**config.mk**
```make
export PLATFORM = ihp-sg13g2
export DESIGN_NAME = mem_arbiter
export DESIGN_NICKNAME = d
export VERILOG_FILES = /design/src/rtl/mem_arbiter.sv
export SDC_FILE = /design/constraint.sdc
export NUM_CORES = 1
export LEC_CHECK = 0
export ABC_AREA = 1
export BUFFER_PORTS_ARGS = -buffer_cell sg13g2_buf_2
export CAP_MARGIN = 15
export CORE_MARGIN = 20
export CORE_UTILIZATION = 44
export CTS_CLUSTER_DIAMETER = 80
export DETAILED_ROUTE_END_ITERATION = 8
export PLACE_DENSITY = 0.78
export SETUP_SLACK_MARGIN = 0.3
export SLEW_MARGIN = 10
export SYNTH_ARGS = -nofsm -noshare
export SYNTH_HDL_FRONTEND = slang
export SYNTH_SLANG_ARGS = --single-unit
```
**constraint.sdc**
```tcl
create_clock -name clk -period 0.8 [get_ports clk]
set_input_delay 0.08 -clock clk [delete_from_list [all_inputs] [get_ports clk]]
set_output_delay 0.08 -clock clk [all_outputs]
set_load 0.05 [all_outputs]
```
**src/rtl/mem_arbiter.sv**
```systemverilog
// Two-port round-robin arbiter in front of one synchronous memory port.
// One transaction at a time; reads wait READ_LAT cycles for mem_din.
module mem_arbiter #(
    parameter int READ_LAT = 1
) (
    input  logic        clk,
    input  logic        reset,
    input  logic        p0_req,
    input  logic        p0_we,
    input  logic [23:0] p0_addr,
    input  logic [31:0] p0_wdata,
    output logic        p0_ack,
    input  logic        p1_req,
    input  logic        p1_we,
    input  logic [23:0] p1_addr,
    input  logic [31:0] p1_wdata,
    output logic        p1_ack,
    output logic [31:0] rdata,
    output logic        busy,
    output logic        grant,
    output logic        mem_enable,
    output logic        mem_write,
    output logic [23:0] mem_addr,
    output logic [31:0] mem_dout,
    input  logic [31:0] mem_din
);

    typedef enum logic [1:0] {
        IDLE,
        ISSUE,
        WAIT,
        DONE
    } state_t;

    state_t      state, state_n;
    logic        last_grant, last_grant_n;
    logic        grant_n;
    logic [1:0]  cnt, cnt_n;
    logic        lat_we, lat_we_n;
    logic [23:0] addr_n;
    logic [31:0] dout_n;
    logic [31:0] rdata_n;
    logic        en_n, wr_n;
    logic        ack0_n, ack1_n;
    logic        busy_n;
    logic        pick;

    // On contention the port that did not win last time goes next.
    assign pick = (p0_req && p1_req) ? ~last_grant : p1_req;

    always_comb begin
        state_n      = state;
        last_grant_n = last_grant;
        grant_n      = grant;
        cnt_n        = cnt;
        lat_we_n     = lat_we;
        addr_n       = mem_addr;
        dout_n       = mem_dout;
        rdata_n      = rdata;
        en_n         = 1'b0;
        wr_n         = 1'b0;
        ack0_n       = 1'b0;
        ack1_n       = 1'b0;
        unique case (state)
            IDLE: begin
                if (p0_req || p1_req) begin
                    grant_n  = pick;
                    lat_we_n = pick ? p1_we : p0_we;
                    addr_n   = pick ? p1_addr : p0_addr;
                    dout_n   = pick ? p1_wdata : p0_wdata;
                    en_n     = 1'b1;
                    wr_n     = lat_we_n;
                    state_n  = ISSUE;
                end
            end
            ISSUE: begin
                if (lat_we) begin
                    ack0_n  = ~grant;
                    ack1_n  = grant;
                    state_n = DONE;
                end else begin
                    cnt_n   = 2'(READ_LAT - 1);
                    state_n = WAIT;
                end
            end
            WAIT: begin
                if (cnt == 2'd0) begin
                    rdata_n = mem_din;
                    ack0_n  = ~grant;
                    ack1_n  = grant;
                    state_n = DONE;
                end else begin
                    cnt_n = cnt - 2'd1;
                end
            end
            DONE: begin
                last_grant_n = grant;
                state_n      = IDLE;
            end
            default: state_n = IDLE;
        endcase
        busy_n = (state_n != IDLE);
    end

    always_ff @(posedge clk) begin
        if (reset) begin
            state      <= IDLE;
            last_grant <= 1'b1;
            grant      <= 1'b0;
            cnt        <= 2'd0;
            lat_we     <= 1'b0;
            mem_addr   <= 24'd0;
            mem_dout   <= 32'd0;
            rdata      <= 32'd0;
            mem_enable <= 1'b0;
            mem_write  <= 1'b0;
            p0_ack     <= 1'b0;
            p1_ack     <= 1'b0;
            busy       <= 1'b0;
        end else begin
            state      <= state_n;
            last_grant <= last_grant_n;
            grant      <= grant_n;
            cnt        <= cnt_n;
            lat_we     <= lat_we_n;
            mem_addr   <= addr_n;
            mem_dout   <= dout_n;
            rdata      <= rdata_n;
            mem_enable <= en_n;
            mem_write  <= wr_n;
            p0_ack     <= ack0_n;
            p1_ack     <= ack1_n;
            busy       <= busy_n;
        end
    end

endmodule

```
* After elaboration in Yosys (flattened, before gate mapping)
Cells that the tools add are included.
** Word-level totals
- Register bits after elaboration :: 100
- Bits in latches :: 0
- Bits in writable memories :: 0
- ROM bits :: 0
- Input bits :: 150
- Memories kept :: 0
** Operators by class
- Add/sub/neg operators :: 1
- Multiply operators :: 0
- Divide/modulo/power cells :: 0
- Magnitude comparators :: 0
- Equal/unequal tests :: 5
- Shifts and indexed selects :: 0
- Muxes and demuxes :: 18
- Bitwise logic cells :: 4
- Reduce and logical (&&, ||, !) cells :: 11
** Operators with widths (count)
- 32-bit two-way mux :: 1
- 24-bit two-way mux :: 1
- 1-bit two-way mux :: 8
- 2-bit two-way mux :: 4
- 2-bit case mux with 4 select lines :: 1
- 2-bit == test, second input constant :: 2
- 2-bit logical NOT :: 2
- 2-bit inequality test, second input constant :: 2
- 1-bit inverter :: 4
- 1-bit case mux with 2 select lines :: 2
- 2-bit case mux with 2 select lines :: 1
- 2-bit AND reduction :: 2
- 2-bit nonzero test :: 2
- 3-bit AND reduction :: 1
- 3-bit OR reduction :: 1
- 2-bit by 1-bit == test with 1-bit output, second input constant :: 1
- 2-bit OR reduction :: 1
- 2-bit by 1-bit subtractor with 2-bit output, second input constant :: 1
- 1-bit logical AND :: 1
- 1-bit logical OR :: 1

* Logic depth before layout (Yosys ltp)
Gate-level depths: netlist of the first run.
- Depth after elaboration :: 4
- Depth in mapped cells :: 9

* Worst setup path after synthesis of the first run
No wires, ideal clock.
- Path kind :: reg2reg
- Start :: register state[1]
- End :: register rdata[22]
- Library setup time :: 0.123 ns
- Arrival :: 0.763 ns
- Data required time :: 0.677 ns
- Slack :: -0.086 ns
- Cell stages (with the launch flop) :: 9
- Path through :: dfrbpq_1 inv_2 nor2_2 nand3_1 buf_2 buf_8 buf_8 o21ai_1 a21oi_1
** On the way
- Cells in the longest elaborated chain, start to end :: 2
** RTL lines
- start, declared :: RTL line 35 : state_t state, state_n;
- start signal, assigned :: RTL line 121 : state <= state_n;
- 2-bit == test :: RTL line 64 : unique case (state)
- 2-bit AND reduction (no line)
- end signal, assigned :: RTL line 128 : rdata <= rdata_n;
- end, declared :: RTL line 18 : output logic [31:0] rdata,
Every way passes these cells.
A chain may end at the register's enable or synchronous reset.

* Worst setup path in the final report of the first run
- Start :: register state[1]
- End :: register rdata[31]
Same word-level chain as after synthesis.

==> results of run 1 <==
-- through the flow --
| step | utilization | power [uW] | hold WS (ns) | TNS, ns |
|---|---|---|---|---|
| floorplan | - | 14700 | 0.2157 | -3.253 |
| global placement | 0.6350 | 16580 | 0.2734 | -7.352 |
| detailed placement | 0.6350 | 16690 | 0.2767 | -9.915 |
| CTS | 0.8313 | 25030 | -0.005131 | -8.135 |
| global route | 0.8670 | 27180 | 0.004284 | -20.37 |
| finish | 0.8670 | 26290 | 0.02005 | -14.53 |
-- worst register-to-register path, delay by kind of cell, from the launching register on --
| kind | cells | stage delay, ns |
|---|---|---|
| and+or+nand+nor | 2 | 0.20 |
| DFF | 1 | 0.20 |
| buffers and inverters | 4 | 0.36 |
| AOI/OAI and AO/OA | 2 | 0.21 |
-- layout by cell type, fill, tap and decap left out, types with 2 or more instances in the layout --
cell type and count:
sg13g2_dfrbpq_1 6, sg13g2_nand2_2 28, sg13g2_nor2b_1 2, sg13g2_inv_1 49, sg13g2_dfrbpq_2 94, sg13g2_inv_2 2, sg13g2_a21oi_1 80, sg13g2_buf_1 113
sg13g2_a21oi_2 11, sg13g2_buf_16 36, sg13g2_nor2_2 5, sg13g2_dlygate4sd3_1 31, sg13g2_tiehi 100, sg13g2_nand2b_1 112, sg13g2_buf_8 132, sg13g2_buf_4 12
sg13g2_buf_2 159, sg13g2_nand3_1 63, sg13g2_nand2_1 38, sg13g2_nor2b_2 2, sg13g2_o21ai_1 35
-- registers in the layout (all words and copies together) (netlist names) --
name        flops
state           2
last_grant      1
mem_write       1
rdata          32
lat_we          1
busy            1
mem_dout       32
p1_ack          1
mem_enable      1
cnt             2
p0_ack          1
mem_addr       24
grant           1
-- cell families after synthesis --
logic type | Yosys count | synth area share
AOI/OAI and AO/OA | 127 | 0.1273
xor gates and xnor gates | 1 | 0.001599
buffers and inverters | 87 | 0.08936
DFF | 100 | 0.5398
other | 1 | 0.0007997
and+or+nand+nor | 253 | 0.2411
-- per-layer routing --
layer   vias up  track usage
Metal5        -            0
Metal4        2     0.001876
Metal3      194       0.1475
Metal2     2612       0.3083
Metal1     2920            -
-- repair_timing --
item,4_1_cts,5_1_grt
setup buffers,63,35
hold buffers,30,1
gates resized for setup,341,50
setup endpoints to repair,194,194
pin swaps,55,54
endpoints found under the hold margin,31,1
-- cell usage after synthesis, drive strengths merged --
library cell / number
xor2: 1
o21ai: 35
nor3: 1
nand3: 63
tiehi: 1
dfrbpq: 100
inv: 41
nand2: 66
a21o: 1
buf: 46
nor2b: 4
nand4: 1
nor2: 6
a21oi: 91
nand2b: 112
-- cell type report --
class,instances,area (um2)
tie cells,100,725.8
clock buffers,17,749.3
inverters,41,261.3
fillers,616,2662
multi-input cells,381,3533
flip-flops and latches,100,5069
repair buffers,466,6940
clock inverters,12,65.32
-- worst paths after layout --
path	end	slack (ns)	depth (start not counted)
setup / recovery	rdata[31]	-0.30	8
hold / removal	rdata[10]	0.02	3
setup reg to reg	rdata[31]	-0.30	8
hold reg to reg	rdata[27]	0.30	2
-- power by group --
part,internal (uW),total (uW),switching [uW]
Sequential,8920,9650,738
Combinational,6470,12000,5560
Clock,3040,4600,1570
==> impl_metrics.env, run 1 <==
export IMPL_status="finished, violations left"
export IMPL_failing_checks="fanout limit, setup timing"
export IMPL_grt_setup_unrepaired="true"
export IMPL_dp_slack_ns=-0.1709
export IMPL_grt_antenna_before_repair=0
export IMPL_routed_via_count=5728
export IMPL_numClockSinks=100
export IMPL_path_clk_slew_ns=0.03
export IMPL_type_of_destination_of_the_critical_path="register"
export IMPL_htree_levels=4
export IMPL_synth_largest_area_cell="sg13g2_dfrbpq_1"
export IMPL_drc_errors=0
export IMPL_worst_setup_path_start_kind="register"
export IMPL_detail_route_iter0_violations=378
export IMPL_slew_limit_headroom=0.9278
export IMPL_route_metal3_wl_um=11100
export IMPL_worst_path_max_delay_cell="sg13g2_dfrbpq_2"
export IMPL_hold_path_startpoint="mem_din[10]"
export IMPL_io_pins=244
export IMPL_cp_data_arrival_time_ns=1.26
export IMPL_drv_slew=0
export IMPL_fmaxAchievable_mhz=910.9
export IMPL_crit_family="buffers and inverters"
export IMPL_metal2Wirelength_um=17760
export IMPL_dp_cells=959
export IMPL_drv_fanout=1
export IMPL_number_of_setup_violations_in_the_final_report=99
export IMPL_post_dr_vias_cell=5.128
export IMPL_core_area_um2=20010
export IMPL_ys_ff_latch=100
export IMPL_worst_path_max_fanout=8
export IMPL_finalWirelength_um=30260
export IMPL_yosysWarnings=1
export IMPL_netlist_top_cells_area="sg13g2_dfrbpq_1, sg13g2_nand2b_1, sg13g2_a21oi_1"
export IMPL_place_port_buffers=243
export IMPL_number_of_antenna_repair_diodes=0
export IMPL_final_setup_skew_ns=0.006662
export IMPL_globalplace_congestion=0.5843
export IMPL_layout_drive_gt1_share=0.4342
export IMPL_worstMarginPinSlew_ns=0.1811
export IMPL_grt_first_pass_wirelength_um=41310
export IMPL_peak_supply_drop_v=0.01902
export IMPL_critical_path_required_ns=0.96
export IMPL_power_density_nw_per_um2=1516
export IMPL_global_route_usage_total=0.1095
export IMPL_nWellTaps=0
export IMPL_cts_root_to_sink_buffers=2
export IMPL_min_path_type="input port to register"
export IMPL_layoutNonFillerInstCount=1117
export IMPL_seq_area_frac_synth=0.5398
export IMPL_worst_path_buf_inv=4
export IMPL_clk_insertion_delay_late_ns=0.29
export IMPL_critical_path_max_stage_delay_ns=0.20
export IMPL_r2r_start="state[1]"
export IMPL_die_height_um=183.6
export IMPL_timing_hold_violations_final=0
export IMPL_row_count=37
export IMPL_synth_avg_cell_area_um2=15.95
export IMPL_synth_top_area_share=0.5398
export IMPL_cp_cell_sequence="inv_2 -> nor2_2 -> nand3_1 -> buf_4 -> buf_4 -> buf_8 -> o21ai_1 -> a21oi_1"
export IMPL_post_syn_area_um2=9076
export IMPL_flow_area_growth_from_synthesis_pct=91.10
export IMPL_crit_top_cell="sg13g2_buf_4"
export IMPL_hpwlAfterDp_um=19260
export IMPL_post_dp_cell_area_um2=12700
export IMPL_dr_max_layer_used="Metal5"
export IMPL_tritoncts="done"
export IMPL_starting_density=0.4537
export IMPL_detail_route_antenna_nets=0
export IMPL_cap_viol_max_count=0
export IMPL_grt_max_degree=17
export IMPL_timing_critical_path_from="state[1]"
export IMPL_first_global_vias=5584
export IMPL_layout_worst_path_cycle_share=1.372
export IMPL_die_w_um=183.6
export IMPL_clk_root_buffer_cell="sg13g2_buf_8"
export IMPL_grt_overflow=0
export IMPL_firstDrtPassIters=4
export IMPL_post_route_worst_setup_slack_ns=-0.2979
export IMPL_critPathKind="register to register"
export IMPL_dieArea_um2=33720
export IMPL_tritoncts_buffers=17
export IMPL_layout_nets=1257
export IMPL_metal4_length_um=1396
export IMPL_p_leak_uw=0.4019
export IMPL_finalWorstPathRequiredPeriod_ns=1.098
export IMPL_synth_lib_cells_used_distinct=22
export IMPL_synth_cells=569
export IMPL_post_drt_wl_per_cell_um=27.09
export IMPL_design_area_um2=17340
(Power assumes the default switching activity.)
==> inputs of run 2 (changes only) <==
--- a/config.mk
+++ b/config.mk
@@ -9,10 +9,10 @@
 export BUFFER_PORTS_ARGS = -buffer_cell sg13g2_buf_2
 export CAP_MARGIN = 15
 export CORE_MARGIN = 20
-export CORE_UTILIZATION = 44
+export CORE_UTILIZATION = 40
 export CTS_CLUSTER_DIAMETER = 80
 export DETAILED_ROUTE_END_ITERATION = 8
-export PLACE_DENSITY = 0.78
+export PLACE_DENSITY = 0.72
 export SETUP_SLACK_MARGIN = 0.3
 export SLEW_MARGIN = 10
 export SYNTH_ARGS = -nofsm -noshare
==> run 2 against run 1 <==
The flow still finishes with violations (fanout limit, setup timing); hold slack better by 0.022 ns; first-iteration DRC count is 2.1% higher; flip-flop and latch count stayed put; sequential power hardly changed; non-clock buffer count is 1 higher.
==> impl_metrics.env, run 2 (synthesis results as in run 1) <==
export IMPL_nWellTaps=0
export IMPL_clock_power_share=0.174
export IMPL_finalWirelength_um=29060
export IMPL_first_global_vias=5563
export IMPL_numClockSinks=100
export IMPL_critical_path_required_ns=0.98
export IMPL_p_leak_uw=0.5163
export IMPL_tritoncts="done"
export IMPL_route_metal3_wl_um=10710
export IMPL_finalWorstPathRequiredPeriod_ns=1.092
export IMPL_cp_data_arrival_time_ns=1.27
export IMPL_cellInternalPower_uw=18500
export IMPL_status="finished, violations left"
export IMPL_sequentialPowerShare=0.366
export IMPL_slew_limit_headroom=0.9108
export IMPL_layout_worst_path_cycle_share=1.365
export IMPL_worst_path_max_fanout=8
export IMPL_clk_root_buffer_cell="sg13g2_buf_8"
export IMPL_post_dr_vias_cell=5.018
export IMPL_detail_route_iter0_violations=386
export IMPL_grt_max_degree=17
export IMPL_critical_path_max_stage_delay_ns=0.20
export IMPL_core_area_um2=22150
export IMPL_number_of_setup_violations_in_the_final_report=99
export IMPL_layout_top_registers="mem_dout: 32 flops, rdata: 32 flops, mem_addr: 24 flops"
export IMPL_post_route_worst_setup_slack_ns=-0.2923
export IMPL_layout_nets=1258
export IMPL_fin_setup_tns_ns=-14.43
export IMPL_drc_errors=0
export IMPL_grt_first_pass_wirelength_um=39940
export IMPL_hpwlAfterDp_um=19260
export IMPL_routed_via_count=5610
export IMPL_grt_antenna_before_repair=0
export IMPL_worst_setup_path_start_kind="register"
export IMPL_htree_levels=4
export IMPL_detail_route_antenna_nets=0
export IMPL_post_layout_utilization_of_the_core=0.7838
export IMPL_pwr_share_comb=0.460
export IMPL_power_density_nw_per_um2=1517
export IMPL_cts_root_to_sink_buffers=2
export IMPL_grt_overflow=0
export IMPL_metal4_length_um=943
export IMPL_timing_hold_violations_final=0
export IMPL_cap_viol_max_count=0
export IMPL_row_count=39
export IMPL_die_height_um=190.6
export IMPL_type_of_destination_of_the_critical_path="register"
export IMPL_power_switching_uw=7829
export IMPL_tritoncts_buffers=17
export IMPL_fmaxAchievable_mhz=915.5
export IMPL_post_drt_wl_per_cell_um=25.99
export IMPL_die_w_um=190.6
export IMPL_grt_setup_unrepaired="true"
export IMPL_worstMarginPinSlew_ns=0.2236
export IMPL_place_port_buffers=243
export IMPL_layout_cells_most_common_list="sg13g2_buf_2, sg13g2_buf_8, sg13g2_nand2b_1, sg13g2_buf_1, sg13g2_tiehi"
export IMPL_critPathKind="register to register"
export IMPL_flow_area_growth_from_synthesis_pct=91.28
export IMPL_layout_drive_gt1_share=0.4517
export IMPL_final_common_cell="sg13g2_buf_2"
export IMPL_drv_slew=0
export IMPL_number_of_antenna_repair_diodes=0
export IMPL_failing_checks="fanout limit, setup timing"
export IMPL_min_path_type="input port to register"
export IMPL_path_clk_slew_ns=0.03
export IMPL_io_pins=244
export IMPL_firstDrtPassIters=4
export IMPL_cp_cell_sequence="buf_8 -> nor2_2 -> nand3_1 -> buf_4 -> buf_16 -> nand3_1 -> buf_2 -> nand2_2 -> nand2_2 -> nor2_1"
export IMPL_switching_share=0.2973
export IMPL_global_route_usage_total=0.09772
export IMPL_drv_fanout=1
export IMPL_peak_supply_drop_v=0.02702
export IMPL_starting_density=0.4098
export IMPL_globalplace_congestion=0.5865
export IMPL_worst_path_max_delay_cell="sg13g2_dfrbpq_2"
export IMPL_clk_insertion_delay_late_ns=0.30
export IMPL_metal2Wirelength_um=17410
export IMPL_dieArea_um2=36340
export IMPL_final_setup_skew_ns=0.004442
run 2: cell count changes in the layout (fill, tap and decap cells not counted), moves of 5 or more:
cell            delta
sg13g2_a21oi_1     -8
sg13g2_a21oi_2     +8
sg13g2_nand2_1    -12
sg13g2_nand2_2    +12
sg13g2_buf_2      +13
sg13g2_buf_8       -8
sg13g2_buf_1       -5
run 2: final timing paths:
check / cells past startpoint / startpoint / endpoint / slack (ns)
setup reg to reg: 10 / state[0] / cnt[0] / -0.29
hold reg to reg: 2 / rdata[28] / rdata[28] / 0.30
hold / removal: 4 / p1_wdata[2] / mem_dout[2] / 0.04
setup / recovery: 10 / state[0] / cnt[0] / -0.29
run 2: final cells by class:
type | instances | area [um2]
clock buffer | 17 | 749.3
clock inverter | 12 | 65.32
fill | 871 | 4788
inverter | 41 | 261.3
multi-input combinational | 381 | 3609
sequential | 100 | 5068
tie | 100 | 725.8
timing repair buffer | 467 | 6882
run 2: timing repair:
| action | in CTS | in global routing |
|---|---|---|
| cloned | 0 | 0 |
| resized for setup | 310 | 102 |
| endpoints found under the hold margin | 33 | 0 |
| pin swaps | 22 | 59 |
| hold buffers | 33 | 0 |
| setup buffers | 51 | 35 |
| endpoints found under the setup margin | 194 | 194 |
run 2: power by group through the flow:
stage / registers (uW) / logic (uW) / clock network, uW
after global placement: 9160 / 7300 / 0
final: 9650 / 12100 / 4580
after detailed placement: 9210 / 7360 / 0
after floorplan: 11200 / 3510 / 0
after global routing: 9730 / 12700 / 4840
after CTS: 9580 / 10000 / 4640
run 2: per-layer routing:
layer	part of all wire	GRT usage
Metal4	0.032	0.002597
Metal5	0	0
Metal2	0.60	0.2684
Metal3	0.37	0.1360
run 2: stage by stage:
step	worst slack (ns)	instances	hold WS, ns	area [um2]	power (uW)
global route	-0.3765	1118	0.03010	17360	27290
finish	-0.2923	1118	0.04156	17360	26330
floorplan	-0.06585	668	0.2157	10310	14700
detailed placement	-0.1822	970	0.2782	12720	16570
CTS	-0.1724	1083	0.02193	16240	24220
global placement	-0.1917	970	0.2737	12720	16460
run 2: critical path: cells and delay by family (launching register included):
kind                   cells  cell delay [ns]
buffers and inverters      4             0.41
AND/OR/NAND/NOR            6             0.36
flip-flops                 1             0.20
